==> config.mk <==
export PLATFORM = ihp-sg13g2
export DESIGN_NAME = tff_counter
export DESIGN_NICKNAME = d
export VERILOG_FILES = /design/src/rtl/tff_pkg.sv /design/src/rtl/tff_cell.sv /design/src/rtl/tff_counter.sv
export SDC_FILE = /design/constraint.sdc
export NUM_CORES = 1
export LEC_CHECK = 0
export BUFFER_PORTS_ARGS = -buffer_cell sg13g2_buf_4
export CAP_MARGIN = 30
export CORE_AREA = 18 18 81 84
export DETAILED_ROUTE_END_ITERATION = 8
export DIE_AREA = 0 0 99 102
export SYNTH_ARGS = -nofsm -noshare
export SYNTH_HDL_FRONTEND = slang
export SYNTH_SLANG_ARGS = --single-unit
==> constraint.sdc <==
create_clock -name clk -period 3.1 [get_ports clk]
set_input_delay 0.155 -clock clk [delete_from_list [all_inputs] [get_ports clk]]
set_output_delay 0.155 -clock clk [all_outputs]
set_load 0.02 [all_outputs]
==> src/rtl/tff_pkg.sv <==
// Shared types for the T flip-flop counter: the mode encoding and its width.
package tff_pkg;

  localparam int MODE_W = 2;

  typedef enum logic [MODE_W-1:0] {
    HOLD = 2'b00,
    UP   = 2'b01,
    DOWN = 2'b10,
    MASK = 2'b11
  } mode_e;

endpackage : tff_pkg

==> src/rtl/tff_cell.sv <==
// Single T flip-flop stage with synchronous reset value and parallel load.
// Priority on each rising edge: rst > ld > t.
module tff_cell (
  input  logic clk,
  input  logic rst,
  input  logic rst_val,
  input  logic ld,
  input  logic d,
  input  logic t,
  output logic q
);

  logic q_d;
  logic q_q;

  // NOTE: every path assigns q_d, starting from a default, so no latch is inferred.
  always_comb begin
    q_d = q_q;
    if (rst) begin
      q_d = rst_val;
    end else if (ld) begin
      q_d = d;
    end else if (t) begin
      q_d = ~q_q;
    end
  end

  // NOTE: sequential state uses non-blocking assignment so all flops update together.
  always_ff @(posedge clk) begin
    q_q <= q_d;
  end

  assign q = q_q;

endmodule : tff_cell

==> src/rtl/tff_counter.sv <==
// Up/down/mask counter built from WIDTH T flip-flop stages with the carry
// network in this module. Define TFF_COUNTER_SAT_EN to saturate at the limits
// instead of wrapping.
module tff_counter
  import tff_pkg::*;
#(
  parameter int               WIDTH   = 8,
  parameter logic [WIDTH-1:0] RST_VAL = '0
) (
  input  logic              clk,
  input  logic              rst,
  input  logic              en,
  input  logic [MODE_W-1:0] mode,
  input  logic [WIDTH-1:0]  t_mask,
  input  logic              load,
  input  logic [WIDTH-1:0]  load_val,
  output logic [WIDTH-1:0]  q,
  output logic              tc,
  output logic              ovf
);

  mode_e            mode_s;
  logic [WIDTH-1:0] up_t;
  logic [WIDTH-1:0] dn_t;
  logic [WIDTH-1:0] toggle;
  logic             at_max;
  logic             at_min;
  logic             ovf_d;
  logic             ovf_q;

  assign mode_s = mode_e'(mode);
  assign at_max = &q;
  assign at_min = ~|q;

  // Stage i toggles when every lower stage is 1 (up) or 0 (down).
  always_comb begin
    logic up_c;
    logic dn_c;
    up_c = 1'b1;
    dn_c = 1'b1;
    up_t = '0;
    dn_t = '0;
    for (int i = 0; i < WIDTH; i++) begin
      up_t[i] = up_c;
      dn_t[i] = dn_c;
      up_c    = up_c & q[i];
      dn_c    = dn_c & ~q[i];
    end
  end

  always_comb begin
    toggle = '0;
    ovf_d  = 1'b0;
    if (!rst && !load && en) begin
      case (mode_s)
        UP: begin
          ovf_d = at_max;
`ifdef TFF_COUNTER_SAT_EN
          toggle = at_max ? '0 : up_t;
`else
          toggle = up_t;
`endif
        end
        DOWN: begin
          ovf_d = at_min;
`ifdef TFF_COUNTER_SAT_EN
          toggle = at_min ? '0 : dn_t;
`else
          toggle = dn_t;
`endif
        end
        MASK:    toggle = t_mask;
        default: toggle = '0;
      endcase
    end
  end

  for (genvar i = 0; i < WIDTH; i++) begin : g_stage
    tff_cell u_cell (
      .clk     (clk),
      .rst     (rst),
      .rst_val (RST_VAL[i]),
      .ld      (load),
      .d       (load_val[i]),
      .t       (toggle[i]),
      .q       (q[i])
    );
  end

  always_ff @(posedge clk) begin
    ovf_q <= ovf_d;
  end

  assign ovf = ovf_q;
  assign tc  = ((mode_s == UP) && at_max) || ((mode_s == DOWN) && at_min);

endmodule : tff_counter

## Word-level counts from Yosys, hierarchy flattened

Cells that the tools add are included.

| operators by class | value |
|---|---|
| equality and inequality tests | 3 |
| bitwise gates (word level) | 20 |
| multiplexer cells | 19 |
| reductions and logical operators | 18 |

Operators with widths:

| kind | number |
|---|---|
| 8-bit one-hot mux with 3 select lines | 1 |
| 1-bit two-way mux | 16 |
| 2-bit nonzero test | 8 |
| 1-bit AND | 12 |
| 8-bit two-way mux | 1 |
| 1-bit inverter | 8 |
| 8-bit AND reduction | 1 |
| 8-bit OR reduction | 1 |
| 2-bit equality test (second input constant) | 2 |
| 1-bit logical AND | 4 |
| 1-bit logical NOT | 3 |
| 2-bit by 1-bit equality test with 1-bit output (second input constant) | 1 |
| 1-bit one-hot mux with 2 select lines | 1 |
| 1-bit logical OR | 1 |

| word-level totals | value |
|---|---|
| word-level logic and storage cells | 69 |
| flip-flop bits (word level) | 9 |
| output and inout bits | 10 |

## Depth between registers and ports, before layout

Gate-level depths: netlist (run 1).

| logic depth | value |
|---|---|
| depth in word-level cells | 11 |
| depth in mapped cells | 7 |

## Hierarchy

A second synthesis (run 1) with hierarchy kept.

| second synthesis, totals | value |
|---|---|
| cell total of the unflattened synthesis | 117 |
| area total of the unflattened synthesis | 1,509.5 um2 |

Modules (own cells, without submodules):

| module | cells an instance | area each (um2) | instances | sequential area each (um2) |
|---|---|---|---|---|
| tff_cell | 8 | 116.1 | 8 | 49.0 |
| tff_counter | 53 | 580.5 | 1 | 49.0 |

## Worst setup path before layout (run 1)

Ideal clock, no wire load.

| timing path | value |
|---|---|
| path type | reg2reg |
| from | register g_stage[0].u_cell.q_q |
| to | register ovf_q, in the netlist ovf |
| data arrival time | 957 ps |
| required time | 2,981 ps |
| path buffers | 0 |
| stages on the path, launching flop included | 6 |
| slack | 2,023 ps |
| library setup time | 119 ps |
| path through | dfrbpq_1 > nand3b_1 > nor4_1 > nand2_1 > o21ai_1 > and3_1 |

| on the way | value |
|---|---|
| word-level cells in the longest chain between the ends | 3 |

RTL lines:

| what | line | source |
|---|---|---|
| start: declaration | tff_cell.sv:14 | `logic q_q;` |
| start signal: assignment | tff_cell.sv:30 | `q_q <= q_d;` |
| 8-bit OR reduction | tff_counter.sv:33 | `assign at_min = ~\|q;` |
| 1-bit logical NOT | tff_counter.sv:33 |  |
| 1-bit one-hot mux with 2 select lines * | tff_counter.sv:55 | `case (mode_s)` |
| end signal: assignment | tff_counter.sv:91 | `ovf_q <= ovf_d;` |
| end: declaration | tff_counter.sv:29 | `logic ovf_q;` |

Every way passes the cells marked *; elsewhere a longest branch is shown, timed or not.
A chain may end at the register's enable or synchronous reset.

## Worst setup path in the final report (run 1)

| timing path | value |
|---|---|
| from | register g_stage[0].u_cell.q_q |
| to | output port tc |

| on the way | value |
|---|---|
| word-level cells in the longest chain between the ends | 4 |

RTL lines:

| what | line | source |
|---|---|---|
| 8-bit OR reduction | tff_counter.sv:33 |  |
| 1-bit logical NOT | tff_counter.sv:33 |  |
| 1-bit logical AND | tff_counter.sv:95 | `assign tc = ((mode_s == UP) && at_max) \|\| ((mode_s == DOWN) && at_min);` |
| 1-bit logical OR * | tff_counter.sv:95 |  |
| end: declaration | tff_counter.sv:18 | `output logic tc,` |

Marked as above.

==> results of run 1 <==
-- flip-flops by register name, summed over array words and instances (netlist names) --
signal and cells:
ovf 1, g_stage.u_cell.q 8
-- power by group through the flow --
| stage | Clock, uW | Combinational, uW | Sequential, uW |
|---|---|---|---|
| floorplan | 0 | 41.2 | 173 |
| global placement | 0 | 66.7 | 175 |
| detailed placement | 0 | 67.6 | 176 |
| CTS | 52.5 | 67.9 | 173 |
| global route | 59.1 | 73.7 | 174 |
| finish | 49.3 | 67.7 | 173 |
-- cells by family after synthesis --
logic type,after synthesis,share of synthesized area
muxes,2,0.0265
other,1,0.00505
AOI/OAI and AO/OA,24,0.168
xor gates and xnor gates,3,0.0303
DFF,9,0.307
buffers and inverters,24,0.122
and+or+nand+nor,53,0.341
-- worst max-delay path, stage by stage (launching register included) --
cell and delay (ps):
dfrbpq_1 280, nand3b_1 210, nor4_1 240, nand2_1 90, o21ai_1 70, buf_4 150
-- worst max path at each step --
stage | start | end | slack, ps | cells after the start
4_1_cts | g_stage[0].u_cell.q | tc | 1740 | 5
3_3_place_gp | mode[1] | g_stage[5].u_cell.q | 1890 | 7
2_1_floorplan | g_stage[0].u_cell.q | ovf | 2020 | 5
6_report | g_stage[0].u_cell.q | tc | 1750 | 5
5_1_grt | g_stage[0].u_cell.q | tc | 1590 | 5
3_5_place_dp | mode[1] | g_stage[7].u_cell.q | 1840 | 7
-- placed cells by master, fill, tap and decap left out, drive strengths merged --
| cell type | n |
|---|---|
| o21ai | 8 |
| nor2b | 1 |
| tiehi | 9 |
| xor2 | 2 |
| inv | 10 |
| and3 | 2 |
| nand2 | 16 |
| nand3 | 4 |
| or2 | 1 |
| mux2 | 2 |
| dfrbpq | 9 |
| nor2 | 6 |
| or4 | 2 |
| and2 | 2 |
| nand2b | 4 |
| nor4 | 4 |
| nand3b | 1 |
| xnor2 | 1 |
| or3 | 1 |
| a221oi | 3 |
| nor3 | 6 |
| and4 | 3 |
| buf | 40 |
| a21oi | 11 |
| a21o | 2 |
-- cell usage after synthesis (2+ instances only) --
cell | count | share of area
and2_1 | 2 | 0.013
and4_1 | 3 | 0.030
nand2b_1 | 4 | 0.025
a221oi_1 | 3 | 0.030
nor3_1 | 6 | 0.038
a21oi_1 | 11 | 0.069
xor2_1 | 2 | 0.020
buf_1 | 13 | 0.066
and3_1 | 2 | 0.018
a21o_1 | 2 | 0.018
nor4_1 | 4 | 0.030
nand2_1 | 16 | 0.081
or4_1 | 2 | 0.020
inv_1 | 9 | 0.034
dfrbpq_1 | 9 | 0.31
o21ai_1 | 8 | 0.051
nor2_1 | 6 | 0.030
nand3_1 | 4 | 0.025
-- through the flow --
step / std cells / utilization / worst slack [ps] / total power [uW] / hold WS (ps)
floorplan: 124 / - / 2020 / 214 / 265
global placement: 146 / 0.464 / 1890 / 242 / 318
detailed placement: 146 / 0.464 / 1840 / 243 / 320
CTS: 150 / 0.472 / 1740 / 293 / 139
global route: 150 / 0.472 / 1590 / 307 / 131
finish: 150 / 0.472 / 1750 / 290 / 145
-- layer usage --
| metal | track usage | vias to the layer above | share of wire |
|---|---|---|---|
| Metal4 | 0.00329 | 0 | 0.047 |
| Metal3 | 0.0684 | 28 | 0.40 |
| Metal5 | 0 | - | 0 |
| Metal1 | - | 456 | - |
| Metal2 | 0.127 | 372 | 0.55 |
-- layout make-up --
cell class,instances,share of cell area
clock buffer,3,0.0144
clock inverter,1,0.00287
inverter,9,0.0259
multi-input combinational,82,0.429
sequential,9,0.233
tie,9,0.0345
timing repair buffer,37,0.261
==> metrics, run 1 <==
status complete, no violations; Fmax 0.740 GHz; Hold Path Stages 2; total number of H-tree levels 1; hold crit path type in2reg; crit path DAT 1200 ps; CTS Sinks 9; switch share 0.236; Comb pwr share 0.233; # Post-CTS Setup Buffers 0; endpoints failing setup 0; Hold Vio Cnt, Final 0; final wirelength 3350 um; maximum net fanout on the critical path 8; Req. time, crit path 2940 ps; fin nets 173; MaxCap Viol Count 0; R2R Setup Slk 1890 ps; static leakage 0.141 uW; switching pwr 68.4 uW; Post-DP Area 1860 um^2; Int Pwr 221 uW; DRT Metal2 WL 1850 um; Seq pwr share 0.597; hold_sp rst; yosys synthesis warning count 1; Ant. Diodes 0; clock latency on the worst-skew pair 160 ps; Metal4 routed WL 157 um; share of layout cells above drive strength 1 0.233; Site Rows 17; die width 99 um; DIE HEIGHT 102 um; Ports 32; via count 856; crit path launch type register; largest net degree at the start of global routing 9; Die Area 10100 um^2; fin crit share 0.436; Worst slew margin 0.921; Reg clk slew, reported paths 60 ps; worst IR drop on VDD 1.25 mV; clk_skew 2.70 ps; Antenna Violating Nets Remaining 0; max-fanout violation count 0; Via density 5.71; n_taps 0; drt initial violations 107; post-route minimum period 1350 ps; R2R depth 5; routability cong. 0.472; Setup crit end kind primary output; starting density of the core 0.358; Design Area, Final 1890 um^2; worst reg2reg startpoint g_stage[0].u_cell.q; crit path kind reg2out; RSZ-0062 raised after global routing no; mean routed wirelength per cell 22.4 um; clock power share 0.170; vias in the first global route 848; Slew Limit Fails 0; GRT Total Usage 0.0482; I/O Buffers 31; CTS tree built; initial antenna violation count 0; register area 441 um^2; Clock Tree Buf Depth 2; drc violations 0; core area 4010 um^2; register area share after synthesis 0.307; Unique masters post-synth 28; Post-Route Setup TNS 0 ps; area delta synth->final 31.8%; CTS Buf Count 3; Avg Synthesized Cell Area 12.4 um^2; Seq cells post-synth 9; Post-Syn Instances 116; RR Endpoint g_stage[7].u_cell.q; Fill cells 254; hold buffer count at CTS 0; Multi-input gate area 813 um^2; first-pass GRT wire length 5220 um; worst-margin pin slew 199 ps; DP HPWL 2840 um; Mapped Area 1440 um^2; post-CTS resize count 0; Remaining Overflow, GRT 0; Hold Path End g_stage[4].u_cell.q; PwrDens 153 nW/um^2; root buffer cell buf_2; ys flop type dfrbpq_1; drt first pass iters 4; routed wl Metal3 1350 um
(Power assumes the default switching activity.)
==> run 2: changes to the inputs <==
- ABC_AREA: not set -> 1
- clock period: 3.1 -> 1.35 ns (I/O delays scaled with it)
==> metrics, run 2 <==
xor/xnor share of the synthesized area 0.0328; Antenna Violating Nets Remaining 0; Unique masters post-synth 21; ys flop type dfrbpq_1; I/O Buffers 31; Seq pwr share 0.613; Clock Tree Buf Depth 2; n_taps 0; routability cong. 0.484; share of layout cells above drive strength 1 0.307; drt initial violations 37; first-pass GRT wire length 4840 um; crit path DAT 1140 ps; main combinational cell family by area after synthesis simple AND/OR/NAND/NOR gates; die width 99 um; endpoints failing setup 0; initial antenna violation count 0; worst IR drop on VDD 4.00 mV; Site Rows 17; compound-gate portion of the synthesized area 0.160; commonest cells in the netlist 21 x nand2_1, 12 x nor2_1, 11 x a21oi_1, 11 x nand3_1, 11 x o21ai_1; Remaining Overflow, GRT 0; Die Area 10100 um^2; max-fanout violation count 0; fin crit share 0.896; Reg clk slew, reported paths 70 ps; CTS tree built; Fmax 0.827 GHz; Yosys top cell area share 0.332; switching pwr 145 uW; GRT Total Usage 0.0448; crit path launch type register; static leakage 0.145 uW; Seq cells post-synth 9; Slew Limit Fails 0; Int Pwr 493 uW; yosys synthesis warning count 1; DRT Metal2 WL 1770 um; Setup crit end kind primary output; register area share after synthesis 0.332; largest net degree at the start of global routing 9; DIE HEIGHT 102 um; starting density of the core 0.331; final wirelength 2920 um; most common cell in the netlist nand2_1; MaxCap Viol Count 0; crit path kind reg2out; simple-gate share of the synthesized area 0.349; post-route minimum period 1210 ps; Post-Route Setup TNS 0 ps; clk_skew 2.82 ps; Setup Slack @ Placement 217 ps; drc violations 0; Ports 32; mean routed wirelength per cell 19.1 um; total power 638 uW; DP HPWL 2460 um; RSZ-0062 raised after global routing no; core area 4010 um^2; commonest cells after routing, fill and taps aside 31 x buf_4, 21 x nand2_1, 12 x nor2_1; via count 745; Comb pwr share 0.204; Ant. Diodes 0; Yosys top cell by area dfrbpq_1; hold crit path type in2reg; hold buffer count at CTS 0; Via density 4.87; fin nets 176; most common cell after layout, fill and taps aside buf_4; Hold Vio Cnt, Final 0; drt first pass iters 4; CTS Buf Count 3; clock power share 0.183; Worst slew margin 0.929; vias in the first global route 782; Largest register FFs 8; largest cells by area after synthesis dfrbpq_1 33%, nand2_1 11%, a21oi_1 7.5%, nand3_1 7.5%, o21ai_1 7.5%; Mapped Area 1330 um^2; switch share 0.227; routed wl Metal3 1100 um; Req. time, crit path 1280 ps; total number of H-tree levels 1; hold slack 97.0 ps; Post-Syn Instances 114; CTS Sinks 9; maximum net fanout on the critical path 4; PwrDens 348 nW/um^2; mux share of post-synthesis cell area 0; status complete, no violations; setup ws final 140 ps; worst-margin pin slew 179 ps; area delta synth->final 38.3%; Metal4 routed WL 52 um; Avg Synthesized Cell Area 11.6 um^2; clock latency on the worst-skew pair 170 ps; root buffer cell buf_2
==> run 2: cell count changes in the layout (fill, tap and decap cells not counted), moves of 3 or more <==
| cell | before | now |
|---|---|---|
| nand3_1 | 4 | 11 |
| nor2_1 | 6 | 12 |
| nand2_1 | 16 | 21 |
| nor3_1 | 6 | 1 |
| nor4_1 | 4 | 0 |
| a221oi_1 | 3 | 0 |
| and4_1 | 3 | 0 |
| nor2_2 | 0 | 3 |
| o21ai_1 | 8 | 11 |
==> run 2: worst paths after layout <==
path                            slack (ps)             endpoint           startpoint  depth (start not counted)
worst max-delay path                   140                   tc  g_stage[1].u_cell.q                          7
worst min-delay path                   100  g_stage[5].u_cell.q          load_val[5]                          3
worst max register to register         180  g_stage[7].u_cell.q  g_stage[0].u_cell.q                         11
worst min register to register         370                  ovf  g_stage[7].u_cell.q                          2
==> run 2: power groups by stage <==
stage / clock network, uW / logic [uW] / registers, uW
2_1_floorplan: 0 / 69.7 / 392
3_3_place_gp: 0 / 127 / 396
3_5_place_dp: 0 / 128 / 397
4_1_cts: 127 / 128 / 390
5_1_grt: 138 / 144 / 392
6_report: 117 / 130 / 391
==> run 2: cell type report <==
type | count | area, um^2
timing repair buffer | 37 | 494
sequential | 9 | 445
fill | 265 | 2180
tie | 9 | 65.3
clock buffer | 3 | 27.2
multi-input combinational | 81 | 719
clock inverter | 1 | 5.44
inverter | 13 | 79.8
==> run 2: repair_timing <==
action	in CTS	in global routing
setup buffers	0	3
gates resized for setup	0	2
endpoints found under the setup margin	0	1
==> run 2: logic make-up (layout without fill, tap and decap cells) <==
group | after synthesis | in the layout
flip-flops | 9 | 9
AND/OR/NAND/NOR | 55 | 55
XOR/XNOR | 3 | 3
buffers and inverters | 23 | 54
other | 1 | 9
AO/OA/AOI/OAI | 23 | 23
==> run 2: routing by layer <==
layer,part of all wire,track usage
Metal4,0.018,0
Metal2,0.61,0.126
Metal3,0.38,0.0598
Metal5,0,0
==> run 2: critical path, stage by stage (launching register included) <==
cell	delay, ps
dfrbpq_2	220
nor2_1	100
nand3_1	160
nor3_2	110
nand3_1	110
nand2b_1	130
nand2_1	60
buf_4	100
==> run 2: through the flow <==
stage	area (um^2)	std cells	util
2_1_floorplan	1380	122	-
3_3_place_gp	1780	146	0.443
3_5_place_dp	1780	146	0.443
4_1_cts	1810	150	0.451
5_1_grt	1830	153	0.457
6_report	1830	153	0.457
==> run 3: changes to the inputs <==
- RECOVER_POWER: not set -> 50
==> metrics, run 3 (synthesis results as in run 2) <==
n_taps 0; Hold Vio Cnt, Final 0; Clock Tree Buf Depth 2; Hold Path Stages 3; Die Area 10100 um^2; commonest cells after routing, fill and taps aside 24 x buf_4, 21 x nand2_1, 13 x buf_1, 12 x nor2_1; routability cong. 0.484; hold_sp load_val[5]; vias in the first global route 782; die width 99 um; MaxCap Viol Count 0; Worst slew margin 0.928; final wirelength 2940 um; Setup crit end kind primary output; Ant. Diodes 0; worst-margin pin slew 180 ps; Slew Limit Fails 0; drt initial violations 32; starting density of the core 0.331; R2R Setup Slk 180 ps; initial antenna violation count 0; Setup Slack @ Placement 217 ps; share of layout cells above drive strength 1 0.261; Site Rows 17; DRT Metal2 WL 1780 um; largest net degree at the start of global routing 9; first-pass GRT wire length 4840 um; Req. time, crit path 1280 ps; Fill cells 271; DIE HEIGHT 102 um; endpoints failing setup 0; post-route minimum period 1210 ps; worst IR drop on VDD 3.75 mV; max-fanout violation count 0; RSZ-0062 raised after global routing no; Antenna Violating Nets Remaining 0; Reg clk slew, reported paths 70 ps; clock latency on the worst-skew pair 170 ps; area delta synth->final 34.5%; most common cell after layout, fill and taps aside buf_4; I/O Buffers 31; mean routed wirelength per cell 19.2 um; fin nets 176; Remaining Overflow, GRT 0; core area 4010 um^2; Finished Layout Cells 153; CTS Sinks 9; fin crit share 0.899; hold buffer count at CTS 0; root buffer cell buf_2; drt first pass iters 4; status complete, no violations; Placed Instances 146; routed wl Metal3 1110 um; drc violations 0; crit path launch type register; crit path kind reg2out; setup ws final 137 ps; crit path DAT 1150 ps; Fmax 0.824 GHz; CTS Buf Count 3; Largest register FFs 8; Post-Route Setup TNS 0 ps; static leakage 0.146 uW; hold crit path type in2reg; clk_skew 1.44 ps; PwrDens 354 nW/um^2; total power 631 uW; Hold Path End g_stage[5].u_cell.q; maximum net fanout on the critical path 4; DP HPWL 2460 um; Multi-input gate area 719 um^2; CTS tree built; total number of H-tree levels 1; R2R depth 11; via count 746; RR Endpoint g_stage[7].u_cell.q; Via density 4.88; Metal4 routed WL 52 um; register area 445 um^2; GRT Total Usage 0.0448; worst reg2reg startpoint g_stage[0].u_cell.q; Ports 32
==> run 3: metrics by stage <==
stage | utilization | hold WS [ps] | instance area [um^2]
after global routing | 0.445 | 94.8 | 1780
after detailed placement | 0.443 | 278 | 1780
after CTS | 0.451 | 85.6 | 1810
after floorplan | - | 204 | 1380
after global placement | 0.443 | 277 | 1780
final | 0.445 | 95.5 | 1780
==> run 3: layout make-up <==
cell class	instances	share of cell area
clock inverters	1	0.00305
flip-flops and latches	9	0.249
inverters	13	0.0448
multi-input cells	81	0.403
tie cells	9	0.0366
repair buffers	37	0.248
clock buffers	3	0.0153
==> run 3: power by group <==
part	internal, uW	switching, uW	total (uW)
Clock	46.7	71.0	118
Sequential	378	12.2	390
Combinational	61.2	61.8	123
==> run 3: how the worst max path moves through the flow <==
stage                   startpoint             endpoint  slack [ps]  depth (start not counted)
2_1_floorplan  g_stage[0].u_cell.q  g_stage[7].u_cell.q         350                         10
3_3_place_gp   g_stage[0].u_cell.q  g_stage[7].u_cell.q         220                         10
3_5_place_dp   g_stage[0].u_cell.q  g_stage[7].u_cell.q         220                         10
4_1_cts        g_stage[0].u_cell.q                   tc          80                          8
5_1_grt        g_stage[1].u_cell.q                   tc         0.6                          7
6_report       g_stage[1].u_cell.q                   tc         140                          7
==> run 3: what timing repair did <==
| action | 4_1_cts | 5_1_grt |
|---|---|---|
| setup endpoints to repair | 0 | 1 |
| gates resized for setup | 0 | 2 |
| setup buffers | 0 | 3 |
==> run 3: metal layers <==
layer,part of all wire,track usage
Metal2,0.61,0.126
Metal3,0.38,0.0598
Metal4,0.018,0
Metal5,0,0
==> run 3: worst max-delay path: stages (launching register included) <==
cell      delay (ps)
dfrbpq_2         220
nor2_1           100
nand3_1          160
nor3_2           110
nand3_1          110
nand2b_1         130
nand2_1           60
buf_4            100
